===== src/rtl/pipelined_cselect_adder_if.sv =====
// ---------------------------------------------------------------------------
// pipelined_cselect_adder_if
//   Operand/result bus for pipelined_cselect_adder.
//   master : producer of operands and consumer of results (e.g. testbench)
//   slave  : the adder itself
//
//   in_valid  / in_ready  : operand handshake (a, b, cin, sub)
//   out_valid / out_ready : result handshake (sum, cout, ovf)
// ---------------------------------------------------------------------------
interface pipelined_cselect_adder_if #(
  parameter int M = 32
);
  logic         in_valid;
  logic         in_ready;
  logic [M-1:0] a;
  logic [M-1:0] b;
  logic         cin;
  logic         sub;
  logic         out_valid;
  logic         out_ready;
  logic [M-1:0] sum;
  logic         cout;
  logic         ovf;

  modport master (
    output in_valid, a, b, cin, sub, out_ready,
    input  in_ready, out_valid, sum, cout, ovf
  );

  modport slave (
    input  in_valid, a, b, cin, sub, out_ready,
    output in_ready, out_valid, sum, cout, ovf
  );
endinterface


===== src/rtl/pipelined_cselect_adder.sv =====
// ---------------------------------------------------------------------------
// pipelined_cselect_adder
//   M-bit adder/subtractor built from S = M/N carry-select blocks, one block
//   per pipeline stage. Stage k resolves sum bits [kN-1:(k-1)N] by choosing
//   between two precomputed block sums with the carry registered by the
//   previous stage. A single advance enable stalls the whole pipeline when
//   the result is valid but not taken.
//
//   Ports:
//     clk   : clock, rising edge
//     rst_n : asynchronous active-low reset
//     bus   : slave side of pipelined_cselect_adder_if
//             in : in_valid, a, b, cin, sub, out_ready
//             out: in_ready, out_valid, sum, cout, ovf
// ---------------------------------------------------------------------------
module pipelined_cselect_adder #(
  parameter int M = 32,
  parameter int N = 4
) (
  input  logic                        clk,
  input  logic                        rst_n,
  pipelined_cselect_adder_if.slave    bus
);

  localparam int S = M / N;

  if ((N < 1) || (N > M) || ((M % N) != 0)) begin : g_param_check
    $error("pipelined_cselect_adder: M must be a positive multiple of N");
  end

  // Global advance: every stage moves together unless the output is stalled.
  logic w_adv;
  assign w_adv        = !bus.out_valid || bus.out_ready;
  assign bus.in_ready = w_adv;

  // Pipeline registers, one entry per stage. Operands travel unchanged; the
  // sum word accumulates one resolved block per stage, upper bits still 0.
  logic [M-1:0] r_a   [S];
  logic [M-1:0] r_b   [S];
  logic [M-1:0] r_sum [S];
  logic         r_c   [S];
  logic         r_v   [S];
  logic         r_ovf;

  logic [M-1:0] w_a_nxt   [S];
  logic [M-1:0] w_b_nxt   [S];
  logic [M-1:0] w_sum_nxt [S];
  logic         w_c_nxt   [S];
  logic         w_v_nxt   [S];
  logic         w_ovf_nxt;

  for (genvar g = 0; g < S; g++) begin : g_stage
    logic [M-1:0] w_a_in;
    logic [M-1:0] w_b_in;
    logic [M-1:0] w_sum_in;
    logic         w_c_in;
    logic         w_v_in;
    logic [N:0]   w_cand0;
    logic [N:0]   w_cand1;
    logic [N:0]   w_sel;

    if (g == 0) begin : g_first
      // Subtract is A + ~B + 1; the mode is folded into the operand here so
      // later stages never need to know whether the set is add or subtract.
      assign w_a_in   = bus.a;
      assign w_b_in   = bus.sub ? ~bus.b : bus.b;
      assign w_sum_in = '0;
      assign w_c_in   = bus.sub | bus.cin;
      assign w_v_in   = bus.in_valid;
    end else begin : g_next
      assign w_a_in   = r_a[g-1];
      assign w_b_in   = r_b[g-1];
      assign w_sum_in = r_sum[g-1];
      assign w_c_in   = r_c[g-1];
      assign w_v_in   = r_v[g-1];
    end

    // Both candidates are formed independently of the incoming carry.
    assign w_cand0 = {1'b0, w_a_in[g*N +: N]} + {1'b0, w_b_in[g*N +: N]};
    assign w_cand1 = {1'b0, w_a_in[g*N +: N]} + {1'b0, w_b_in[g*N +: N]} + (N+1)'(1);
    assign w_sel   = w_c_in ? w_cand1 : w_cand0;

    assign w_a_nxt[g]   = w_a_in;
    assign w_b_nxt[g]   = w_b_in;
    assign w_sum_nxt[g] = w_sum_in | (M'(w_sel[N-1:0]) << (g*N));
    assign w_c_nxt[g]   = w_sel[N];
    assign w_v_nxt[g]   = w_v_in;
  end

  // Carry into the MSB is recovered as a ^ b' ^ sum at that bit.
  assign w_ovf_nxt = w_a_nxt[S-1][M-1] ^ w_b_nxt[S-1][M-1]
                   ^ w_sum_nxt[S-1][M-1] ^ w_c_nxt[S-1];

  // NOTE: state uses non-blocking assignments so every stage samples the
  // pre-edge value of its predecessor; data registers are reset too, not
  // just valid bits, so no stale operand is ever observable after reset.
  always_ff @(posedge clk or negedge rst_n) begin
    if (!rst_n) begin
      for (int i = 0; i < S; i++) begin
        r_a[i]   <= '0;
        r_b[i]   <= '0;
        r_sum[i] <= '0;
        r_c[i]   <= 1'b0;
        r_v[i]   <= 1'b0;
      end
      r_ovf <= 1'b0;
    end else if (w_adv) begin
      for (int i = 0; i < S; i++) begin
        r_a[i]   <= w_a_nxt[i];
        r_b[i]   <= w_b_nxt[i];
        r_sum[i] <= w_sum_nxt[i];
        r_c[i]   <= w_c_nxt[i];
        r_v[i]   <= w_v_nxt[i];
      end
      r_ovf <= w_ovf_nxt;
    end
  end

  assign bus.out_valid = r_v[S-1];
  assign bus.sum       = r_sum[S-1];
  assign bus.cout      = r_c[S-1];
  assign bus.ovf       = r_ovf;

endmodule

===== src/flat_wrapper.sv =====
// flat-port wrapper written by rule: the top's interface ports become plain ports
module pipelined_cselect_adder_flat 
#(
  parameter int M = 32,
  parameter int N = 4
)
  (clk, rst_n, bus_in_valid, bus_a, bus_b, bus_cin, bus_sub, bus_out_ready, bus_in_ready, bus_out_valid, bus_sum, bus_cout, bus_ovf);
  pipelined_cselect_adder_if #(.M(M)) bus_i ();
  input  logic clk;
  input  logic rst_n;
  input wire logic [$bits(bus_i.in_valid)-1:0] bus_in_valid;
  input wire logic [$bits(bus_i.a)-1:0] bus_a;
  input wire logic [$bits(bus_i.b)-1:0] bus_b;
  input wire logic [$bits(bus_i.cin)-1:0] bus_cin;
  input wire logic [$bits(bus_i.sub)-1:0] bus_sub;
  input wire logic [$bits(bus_i.out_ready)-1:0] bus_out_ready;
  output wire logic [$bits(bus_i.in_ready)-1:0] bus_in_ready;
  output wire logic [$bits(bus_i.out_valid)-1:0] bus_out_valid;
  output wire logic [$bits(bus_i.sum)-1:0] bus_sum;
  output wire logic [$bits(bus_i.cout)-1:0] bus_cout;
  output wire logic [$bits(bus_i.ovf)-1:0] bus_ovf;
  assign bus_i.in_valid = bus_in_valid;
  assign bus_i.a = bus_a;
  assign bus_i.b = bus_b;
  assign bus_i.cin = bus_cin;
  assign bus_i.sub = bus_sub;
  assign bus_i.out_ready = bus_out_ready;
  assign bus_in_ready = bus_i.in_ready;
  assign bus_out_valid = bus_i.out_valid;
  assign bus_sum = bus_i.sum;
  assign bus_cout = bus_i.cout;
  assign bus_ovf = bus_i.ovf;
  pipelined_cselect_adder #(.M(M), .N(N)) u_core (.clk(clk), .rst_n(rst_n), .bus(bus_i));
endmodule

===== config.mk =====
export PLATFORM = asap7
export DESIGN_NAME = pipelined_cselect_adder_flat
export DESIGN_NICKNAME = d
export VERILOG_FILES = /design/src/rtl/pipelined_cselect_adder_if.sv /design/src/rtl/pipelined_cselect_adder.sv /design/src/flat_wrapper.sv
export SDC_FILE = /design/constraint.sdc
export NUM_CORES = 1
export LEC_CHECK = 0
export BUFFER_PORTS_ARGS = -buffer_cell BUFx4_ASAP7_75t_R
export CORE_MARGIN = 1
export CORE_UTILIZATION = 66
export CORNER = TC
export DETAILED_ROUTE_END_ITERATION = 16
export GPL_TIMING_DRIVEN = 0
export PLACE_DENSITY_LB_ADDON = 0.12
export SLEW_MARGIN = 20
export SYNTH_ARGS = -nofsm -noshare
export SYNTH_HDL_FRONTEND = slang
export SYNTH_SLANG_ARGS = --single-unit

===== constraint.sdc =====
# times in ps, capacitances in fF
create_clock -name clk -period 610 [get_ports clk]
set_input_delay 30.5 -clock clk [delete_from_list [all_inputs] [get_ports clk]]
set_output_delay 30.5 -clock clk [all_outputs]
set_load 5 [all_outputs]

==> results.toml, run 1 <==
[yosys]
ys_types = 34
synth_seq_cells = 385
yosysWarnings = 1
syn_avg_cell_area_um2 = 0.174
synth_top_area_share_pct = 57.5
ys_seq_area_share_pct = 57.5
synth_largest_area_cell = "DFFASRHQNx1"
syn_area_um2 = 254
synthTopCellsByArea = "DFFASRHQNx1 58%, AOI21x1 11%, AND2x2 8.9%"
netlist_instances = 1459

[routing]
wl_per_cell_um = 2.08
route.detailed.drc = 0
vias_per_cell = 6.78
vias = 15800
dr.first_iter.drc_count = 435
drt-total-wl_um = 4840
first_pass_iters = 4
ant_nets = 0

[clock_network]
clk_pin_slew_ps = 16
cts_setup_buffers = 0
tritoncts = "done"
hold_buffers = 152
cts_root_buf = "BUFx4"
htreeDepth = 2
clock_latency_ps = 103
cts_buffers = 44
cts.sinks = 385
cts_buffer_depth = 3

[critical_path]
crit_path_end_kind = "output port"
start_kind = "flip-flop"
cp_data_required_time_ps = 580
critical-path-top-delay-family = "buffers and inverters"
critPathKind = "reg2out"
cpMostUsedCell = "BUFx3"
worstPathArrival_ps = 386
cp_max_fo = 10
worst_path_largest_cell_delay_ps = 55
timing.critical_path.slowest_stage_cell = "DFFASRHQNx1"
cp_num_buf_inv = 5
path_cells = "BUFx3 -> NOR2x2 -> INVx3 -> BUFx2 -> BUFx3 -> BUFx4"

[outcome]
status = "completed"

[power]
cellLeakagePower_nw = 202
ir_drop_v = 0.00309
pwr_density_cell_nw_per_um2 = 10700

[global_routing]
grt.m2_usage_pct = 30.8
grt_max_degree = 123
grtUsagem4_pct = 3.00
grt_usage_pct = 13.1
grt_overflow = 0
use_m3_pct = 28.4
grt_busiest_layer = "M2"
grt_pass1_vias = 14900
grt_pass1_wl_um = 7810

[layout]
fin_util_pct = 81.3
area_growth_pct = 21.7
design_area_um2 = 309
nNetsFinal = 2241
drive_gt1_share_pct = 37.6
diodes = 0

[timing]
rsz0062_at_grt = "no"
tightest_slew_ps = 273
fin_ws_ps = 193
min_period_ps = 417
slew_violations = 0
worst_hold_slack_ps = 7.07
finalHoldViolations = 0
slew_headroom_pct = 14.6
finalSetupTns_ps = 0
skew_ps = 7.38
finalSetupViolCount = 0
fmax_mhz = 2400
finalCritPeriodShare_pct = 68.3

[floorplan]
initial_core_util_pct = 66.8
core_area_um2 = 380
row_count = 72
die_area_um2 = 467
die_x_um = 21.6
boundaryPins = 106
die_h_um = 21.6

[job]
maxCapViolations = 0

[placed_design]
placed_cell_area_um2 = 287
dp_hpwl_um = 3350
pre_cts_ws_ps = 264
port_buffers = 104
routabilityCongestion = 0.576

[worst_hold_path]
hp-class = "in2reg"
## cells in the final DEF (no fill, tap or decap), types with 3 or more instances in the layout
cell and n:
NAND2x1 43, DFFASRHQNx1 385, OAI21x1 6, MAJx2 9, NOR2x1 90, FAx1 22, BUFx24 3, BUFx8 49
AO21x1 99, BUFx3 7, BUFx4 108, OA21x2 39, BUFx4f 4, BUFx2 249, TIEHIx1 385, XOR2x2 39
INVx1 57, AOI21x1 250, INVx3 4, XNOR2x2 31, AND2x2 258, OR3x1 13, OR2x2 8
## metal layers
metal	vias up	routed length (µm)
M3	1171	2560
M4	117	607
M1	5645	-
M6	0	0
M5	0	100
M2	8825	1570
M7	-	0
## cells by family (layout without fill, tap and decap cells)
logic type / count (synthesis) / after routing / share of synthesized area [%]
AO/OA/AOI/OAI: 403 / 403 / 17.3
buffers and inverters: 147 / 485 / 3.70
XOR/XNOR: 74 / 74 / 4.70
other: 1 / 385 / 0.0172
flip-flops: 385 / 385 / 57.5
AND/OR/NAND/NOR: 418 / 418 / 14.5
adder cells (fa/ha/maj): 31 / 31 / 2.23
## area by class of cell
class,instances,area [µm²]
fillers,1660,71.0
flip-flops and latches,385,146
plain buffers,88,6.77
tie cells,385,16.8
repair buffers,260,23.3
clock inverters,3,0.219
clock buffers,75,10.6
inverters,59,2.62
well taps,144,4.20
multi-input cells,926,98.4
## power by group
| part | total [mW] | switching [mW] | internal (mW) |
|---|---|---|---|
| Clock | 0.573 | 0.253 | 0.321 |
| Combinational | 1.24 | 0.601 | 0.642 |
| Sequential | 1.50 | 0.264 | 1.24 |
| Total | 3.32 | 1.12 | 2.20 |
## cell usage after synthesis
master         n
BUFx2         76
BUFx6f         1
FAx1          22
NAND2x1       43
XNOR2x1        2
NOR2x2         2
AO21x2         2
BUFx3          7
INVx2          1
BUFx4f         4
TIEHIx1        1
OAI21x1        6
XNOR2x2       31
OA21x2        39
AOI21x1      250
NOR2x1        90
MAJx2          9
DFFASRHQNx1  385
XOR2x1         2
AO221x2        1
AO21x1        99
OR2x2          8
AND4x1         1
OA31x2         1
AO221x1        1
NAND3x1        2
AND3x1         1
INVx3          1
OR3x1         13
AO31x2         2
INVx1         57
XOR2x2        39
AND2x2       258
AOI22x1        2
## sequential cells by signal, summed over array words and instances, names as in the netlist
| name | flops |
|---|---|
| u_core.g_stage.w_b_in | 112 |
| u_core.bus.out_valid | 1 |
| u_core.g_stage.w_c_in | 7 |
| u_core.g_stage.w_v_in | 7 |
| u_core.bus.ovf | 1 |
| u_core.g_stage.w_a_in | 112 |
| u_core.bus.cout | 1 |
| u_core.bus.sum | 32 |
| u_core.g_stage.w_sum_in | 112 |
## worst reg2reg max path, stage by stage, from the launching register on
cell,delay [ps]
DFFASRHQNx1,78
OR2x2,34
MAJx2,32
MAJx2,35
FAx1,91
NOR2x1,26
AOI21x1,14
AOI22x1,16
## stage by stage
| stage | instances | total power, mW |
|---|---|---|
| floorplan | 1843 | 2.50 |
| global route | 2325 | 3.42 |
| detailed placement | 2094 | 2.72 |
| global placement | 2091 | 2.69 |
| CTS | 2324 | 3.31 |
| finish | 2325 | 3.32 |
## worst paths after layout
path	from	end	slack (ps)	cells past startpoint
min in group asynchronous	rst_n	u_core.g_stage[1].w_a_in[5]	11	6
min reg2reg	u_core.g_stage[6].w_sum_in[19]	u_core.g_stage[7].w_sum_in[19]	50	1
max reg2reg	u_core.g_stage[7].w_b_in[28]	u_core.bus.ovf	263	7
max	u_core.bus.out_valid	bus_in_ready	193	6
max in group asynchronous	rst_n	u_core.bus.sum[29]	409	7
min	bus_a[6]	u_core.g_stage[1].w_a_in[6]	7	5
(Power assumes the default switching activity.)
==> inputs of run 2 (changes only) <==
--- a/config.mk
+++ b/config.mk
@@ -5,9 +5,10 @@
 export SDC_FILE = /design/constraint.sdc
 export NUM_CORES = 1
 export LEC_CHECK = 0
+export ABC_AREA = 1
 export BUFFER_PORTS_ARGS = -buffer_cell BUFx4_ASAP7_75t_R
 export CORE_MARGIN = 1
-export CORE_UTILIZATION = 66
+export CORE_UTILIZATION = 55
 export CORNER = TC
 export DETAILED_ROUTE_END_ITERATION = 16
 export GPL_TIMING_DRIVEN = 0
==> constraint.sdc (replaced) <==
# times in ps, capacitances in fF
create_clock -name clk -period 360 [get_ports clk]
set_input_delay 18 -clock clk [delete_from_list [all_inputs] [get_ports clk]]
set_output_delay 18 -clock clk [all_outputs]
set_load 5 [all_outputs]
==> run 2 against run 1 <==
  * Combinational power rose by 90%
  * Non-clock buffer count rose by 18
  * Sequential power rose by 65%
  * Register-to-register slack got worse by 220 ps
  * Worst setup slack got worse by 160 ps
  * Critical path depth fell by 2
  * Wire length fell by 0.83%
  * Via count rose by 1.6%
  * Die area rose by 18%
  * Sequential share of layout area rose by 0.11 points
  * Critical endpoint unchanged
==> results.toml, run 2 <==
[global_routing]
grt_overflow = 0
grt.m2_usage_pct = 26.5
use_m3_pct = 22.0
grt_max_degree = 95
grt_pass1_wl_um = 7630
grtUsagem4_pct = 2.00
grt_busiest_layer = "M2"
grt_usage_pct = 10.6
grt_pass1_vias = 14400

[critical_path]
cp-startpoint = "u_core.bus.out_valid"
start_kind = "flip-flop"
r2r_slack_ps = 45
critical-path-top-delay-family = "buffers and inverters"
cp_data_required_time_ps = 342
timing.critical_path.slowest_stage_cell = "DFFASRHQNx1"
crit_path_end_kind = "output port"
reg2reg_from = "u_core.g_stage[5].w_b_in[20]"
r2r_cells = 6
cp_num_buf_inv = 3
path_cells = "NOR2x1 -> INVx2 -> BUFx3 -> BUFx4"
worstPathArrival_ps = 313
worst_path_largest_cell_delay_ps = 62
critPathKind = "reg2out"
cp_max_fo = 19
r2r_end = "u_core.g_stage[6].w_c_in"

[clock_network]
cts.sinks = 385
clock_latency_ps = 93
clk_pin_slew_ps = 17
cts_buffer_depth = 3
tritoncts = "done"
htreeDepth = 1
cts_root_buf = "BUFx8"
cts_buffers = 21

[timing]
finalSetupViolCount = 0
fmax_mhz = 3020
min_period_ps = 331
slew_violations = 0
skew_ps = 8.86
finalHoldViolations = 0
slew_headroom_pct = 22.0
fin_ws_ps = 29.1
finalCritPeriodShare_pct = 91.9
rsz0062_at_grt = "no"
tightest_slew_ps = 250

[floorplan]
row_count = 79
die_h_um = 23.5
core_area_um2 = 457
boundaryPins = 106
die_x_um = 23.5
initial_core_util_pct = 55.6
die_area_um2 = 553

[yosys]
synthTopCellsByArea = "DFFASRHQNx1 57%, AO21x1 13%, NOR2x1 8.9%"
synth_largest_area_cell = "DFFASRHQNx1"
syn_area_um2 = 254
yosysWarnings = 1
synth_top_area_share_pct = 57.4
netlist_instances = 1579
async_reset_ff_share_pct = 100
syn_avg_cell_area_um2 = 0.161
synthFlopType = "DFFASRHQNx1"
ys_types = 29
synth_seq_cells = 385
ys_top_cells_by_count = "385 x DFFASRHQNx1, 371 x AO21x1, 260 x NOR2x1"
ys_seq_area_share_pct = 57.4
yosysMostFrequentCell = "DFFASRHQNx1"

[worst_hold_path]
worstHoldStart = "bus_a[2]"
hold_end = "u_core.g_stage[1].w_sum_in[3]"
hp-class = "in2reg"
whs_path_depth = 5

[layout]
nFillCells = 2380
final_cell_mix = "385 x DFFASRHQNx1, 385 x TIEHIx1, 371 x AO21x1"
area_growth_pct = 21.2
diodes = 0
instances_no_fill = 2423
drive_gt1_share_pct = 22.6
nNetsFinal = 2343

[placed_design]
dp.cells = 2230
dp_hpwl_um = 3560
port_buffers = 105
pre_cts_ws_ps = 4.35
routabilityCongestion = 0.570

[power]
pwr_density_cell_nw_per_um2 = 18600
cellLeakagePower_nw = 188
ir_drop_v = 0.00934

[routing]
route.detailed.drc = 0
drt-total-wl_um = 4800
vias = 16000
wl_per_cell_um = 1.98
ant_nets = 0
dr.first_iter.drc_count = 408
vias_per_cell = 6.61
first_pass_iters = 4

[job]
maxCapViolations = 0

[outcome]
status = "completed"
[run 2: layout make-up]
type | instances | area (µm²) | area share [%]
buffer | 100 | 7.45 | 2.42
clock buffer | 34 | 8.25 | 2.68
clock inverter | 3 | 0.233 | 0.0757
inverter | 150 | 6.60 | 2.14
multi-input combinational | 942 | 94.3 | 30.6
sequential | 385 | 146 | 47.3
tap | 158 | 4.61 | 1.49
tie | 385 | 16.8 | 5.46
timing repair buffer | 266 | 24.0 | 7.80
[run 2: cell families (layout without fill, tap and decap cells)]
family | after synthesis | after routing | synth area share, %
XOR/XNOR | 56 | 56 | 3.55
other | 1 | 385 | 0.0172
AND/OR/NAND/NOR | 333 | 333 | 11.6
adder cells (fa/ha/maj) | 28 | 28 | 2.07
flip-flops | 385 | 385 | 57.4
buffers and inverters | 251 | 553 | 5.55
AO/OA/AOI/OAI | 525 | 525 | 19.9
[run 2: report_power, final]
part	internal [mW]	switching, mW	total [mW]
clock network	0.475	0.419	0.894
logic	1.11	1.24	2.35
registers	2.05	0.428	2.48
[run 2: worst max path at each step]
stage,end,slack [ps],cells after the start
3_5_place_dp,u_core.g_stage[1].w_sum_in[3],4,9
2_1_floorplan,u_core.bus.ovf,62,8
6_report,bus_in_ready,29,4
3_3_place_gp,u_core.g_stage[1].w_b_in[28],-39,1
5_1_grt,bus_in_ready,18,4
4_1_cts,bus_in_ready,7,4
[run 2: worst reg2reg max path, stage by stage (launching register included)]
cell,delay [ps]
DFFASRHQNx1,81
NOR2x1,26
MAJx2,34
FAx1,28
FAx1,65
AO21x1,34
OA21x2,24
[run 2: layer usage]
metal | vias up | wire, µm | part of all wire, %
M7 | - | 0 | 0
M3 | 892 | 2440 | 51
M6 | 0 | 2 | 0.042
M1 | 5960 | - | -
M5 | 2 | 89 | 1.9
M2 | 9066 | 1770 | 37
M4 | 86 | 502 | 10
[run 2: stage by stage]
step	setup TNS (ps)	utilization, %	area (µm²)	hold WS, ps	total power [mW]
after floorplan	0	-	271	-3.16	4.39
after global placement	-5983	62.7	287	50.2	4.77
after detailed placement	0	63.1	288	19.3	4.81
after CTS	0	67.3	308	0.0511	5.73
after global routing	0	67.4	308	0.186	5.92
final	0	67.4	308	3.41	5.72
[run 2: what timing repair did]
action,4_1_cts,5_1_grt
hold buffers,152,5
endpoints found under the hold margin,181,5
setup endpoints to repair,1,1
resized for setup,0,1
setup buffers,0,0
==> inputs of run 3 (changes only) <==
--- a/config.mk
+++ b/config.mk
@@ -8,7 +8,7 @@
 export ABC_AREA = 1
 export BUFFER_PORTS_ARGS = -buffer_cell BUFx4_ASAP7_75t_R
 export CORE_MARGIN = 1
-export CORE_UTILIZATION = 55
+export CORE_UTILIZATION = 66
 export CORNER = TC
 export DETAILED_ROUTE_END_ITERATION = 16
 export GPL_TIMING_DRIVEN = 0
==> constraint.sdc (replaced) <==
# times in ps, capacitances in fF
create_clock -name clk -period 425 [get_ports clk]
set_input_delay 21.25 -clock clk [delete_from_list [all_inputs] [get_ports clk]]
set_output_delay 21.25 -clock clk [all_outputs]
set_load 5 [all_outputs]
==> run 3 against run 2 <==
  * Core utilization grew 15 points
  * Largest cell class unchanged
  * Wire length grew 8.5%
  * Non-clock buffer count grew 48
  * Hold slack gained 1.7 ps
==> results.toml, run 3 (synthesis gave the netlist of run 2 again) <==
[outcome]
status = "completed"

[power]
cellLeakagePower_nw = 193
ir_drop_v = 0.00481
pwr_density_cell_nw_per_um2 = 15800
total_power_mw = 4.97

[routing]
drt-total-wl_um = 5210
route.detailed.drc = 0
vias_per_cell = 6.85
dr.first_iter.drc_count = 468
wl_per_cell_um = 2.09
ant_nets = 0
vias = 17100
first_pass_iters = 4

[global_routing]
grt_max_degree = 116
grt_pass1_wl_um = 8190
grt_usage_pct = 13.8
grt_pass1_vias = 15800
grt_overflow = 0

[layout]
final_cell_mix = "385 x DFFASRHQNx1, 385 x TIEHIx1, 371 x AO21x1"
drive_gt1_share_pct = 25.4
diodes = 0
nFillCells = 1650
nNetsFinal = 2414
area_growth_pct = 23.4

[timing]
skew_ps = 7.95
min_period_ps = 385
fmax_mhz = 2600
tightest_slew_ps = 204
fin_ws_ps = 40.3
finalSetupTns_ps = 0
finalSetupViolCount = 0
slew_headroom_pct = 36.3
rsz0062_at_grt = "no"
finalCritPeriodShare_pct = 90.5
finalHoldViolations = 0
slew_violations = 0

[floorplan]
boundaryPins = 106
die_h_um = 21.6
initial_core_util_pct = 66.8
core_area_um2 = 381
die_x_um = 21.6
row_count = 72
die_area_um2 = 468

[clock_network]
cts_setup_buffers = 0
hold_buffers = 184
cts.sinks = 385
cts_buffer_depth = 3
cts_root_buf = "BUFx4"
clock_latency_ps = 101
htreeDepth = 2
clk_pin_slew_ps = 17
cts_buffers = 44
tritoncts = "done"

[critical_path]
worstPathArrival_ps = 363
cp_data_required_time_ps = 404
crit_path_end_kind = "output port"
critPathKind = "reg2out"
start_kind = "flip-flop"
cp_max_fo = 10

[job]
maxCapViolations = 0

[placed_design]
dp_hpwl_um = 3550
port_buffers = 105
routabilityCongestion = 0.574
pre_cts_ws_ps = 70.4

[worst_hold_path]
hp-class = "in2reg"
-- run 3: final cells by class --
class                           count  area (µm²)  area share (%)
Buffer                            101        7.51            2.39
Sequential cell                   385         146            46.5
Multi-Input combinational cell    942        94.3            30.0
Timing Repair Buffer              313        27.6            8.78
Tie cell                          385        16.8            5.36
Inverter                          150        6.60            2.10
Clock buffer                       73        11.0            3.50
Tap cell                          144        4.20            1.34
-- run 3: report_power, final --
| group | switching, mW | internal, mW | leakage, nW |
|---|---|---|---|
| Clock | 0.362 | 0.481 | 14.5 |
| Sequential | 0.368 | 1.74 | 66.0 |
| Combinational | 1.08 | 0.948 | 112 |
-- run 3: per-stage QoR --
step	instances	hold WS, ps	util, %	cell area, µm²
floorplan	1963	0.0873	-	271
global placement	2212	53.4	75.1	286
detailed placement	2216	28.8	75.6	288
CTS	2473	0.00824	82.0	313
global route	2493	0.0713	82.4	314
finish	2493	5.10	82.4	314
-- run 3: critical path, cell delays in order, from the launching register on --
cell         delay, ps
DFFASRHQNx1         62
NOR2x1              23
INVx2               25
BUFx2               49
BUFx2               51
BUFx4               44
-- run 3: path summary, 6_finish.rpt --
kind / slack [ps] / cells past startpoint / endpoint / from
min reg2reg: 56 / 1 / u_core.g_stage[6].w_sum_in[6] / u_core.g_stage[6].w_sum_in[6]
min: 5 / 5 / u_core.g_stage[1].w_b_in[10] / bus_b[10]
max: 40 / 5 / bus_in_ready / u_core.bus.out_valid
max in group asynchronous: 182 / 9 / u_core.g_stage[1].w_a_in[9] / rst_n
min in group asynchronous: 14 / 6 / u_core.bus.cout / rst_n
max reg2reg: 107 / 8 / u_core.bus.ovf / u_core.g_stage[7].w_b_in[28]
-- run 3: metal layers --
metal  GRT usage (%)  vias up  wire length (µm)
M7                 0        -                 0
M6                 0        0                 0
M5              2.59        0               142
M4              3.57      143               749
M3              30.3     1364              2770
M2              31.4     9457              1550
M1                 -     6112                 -
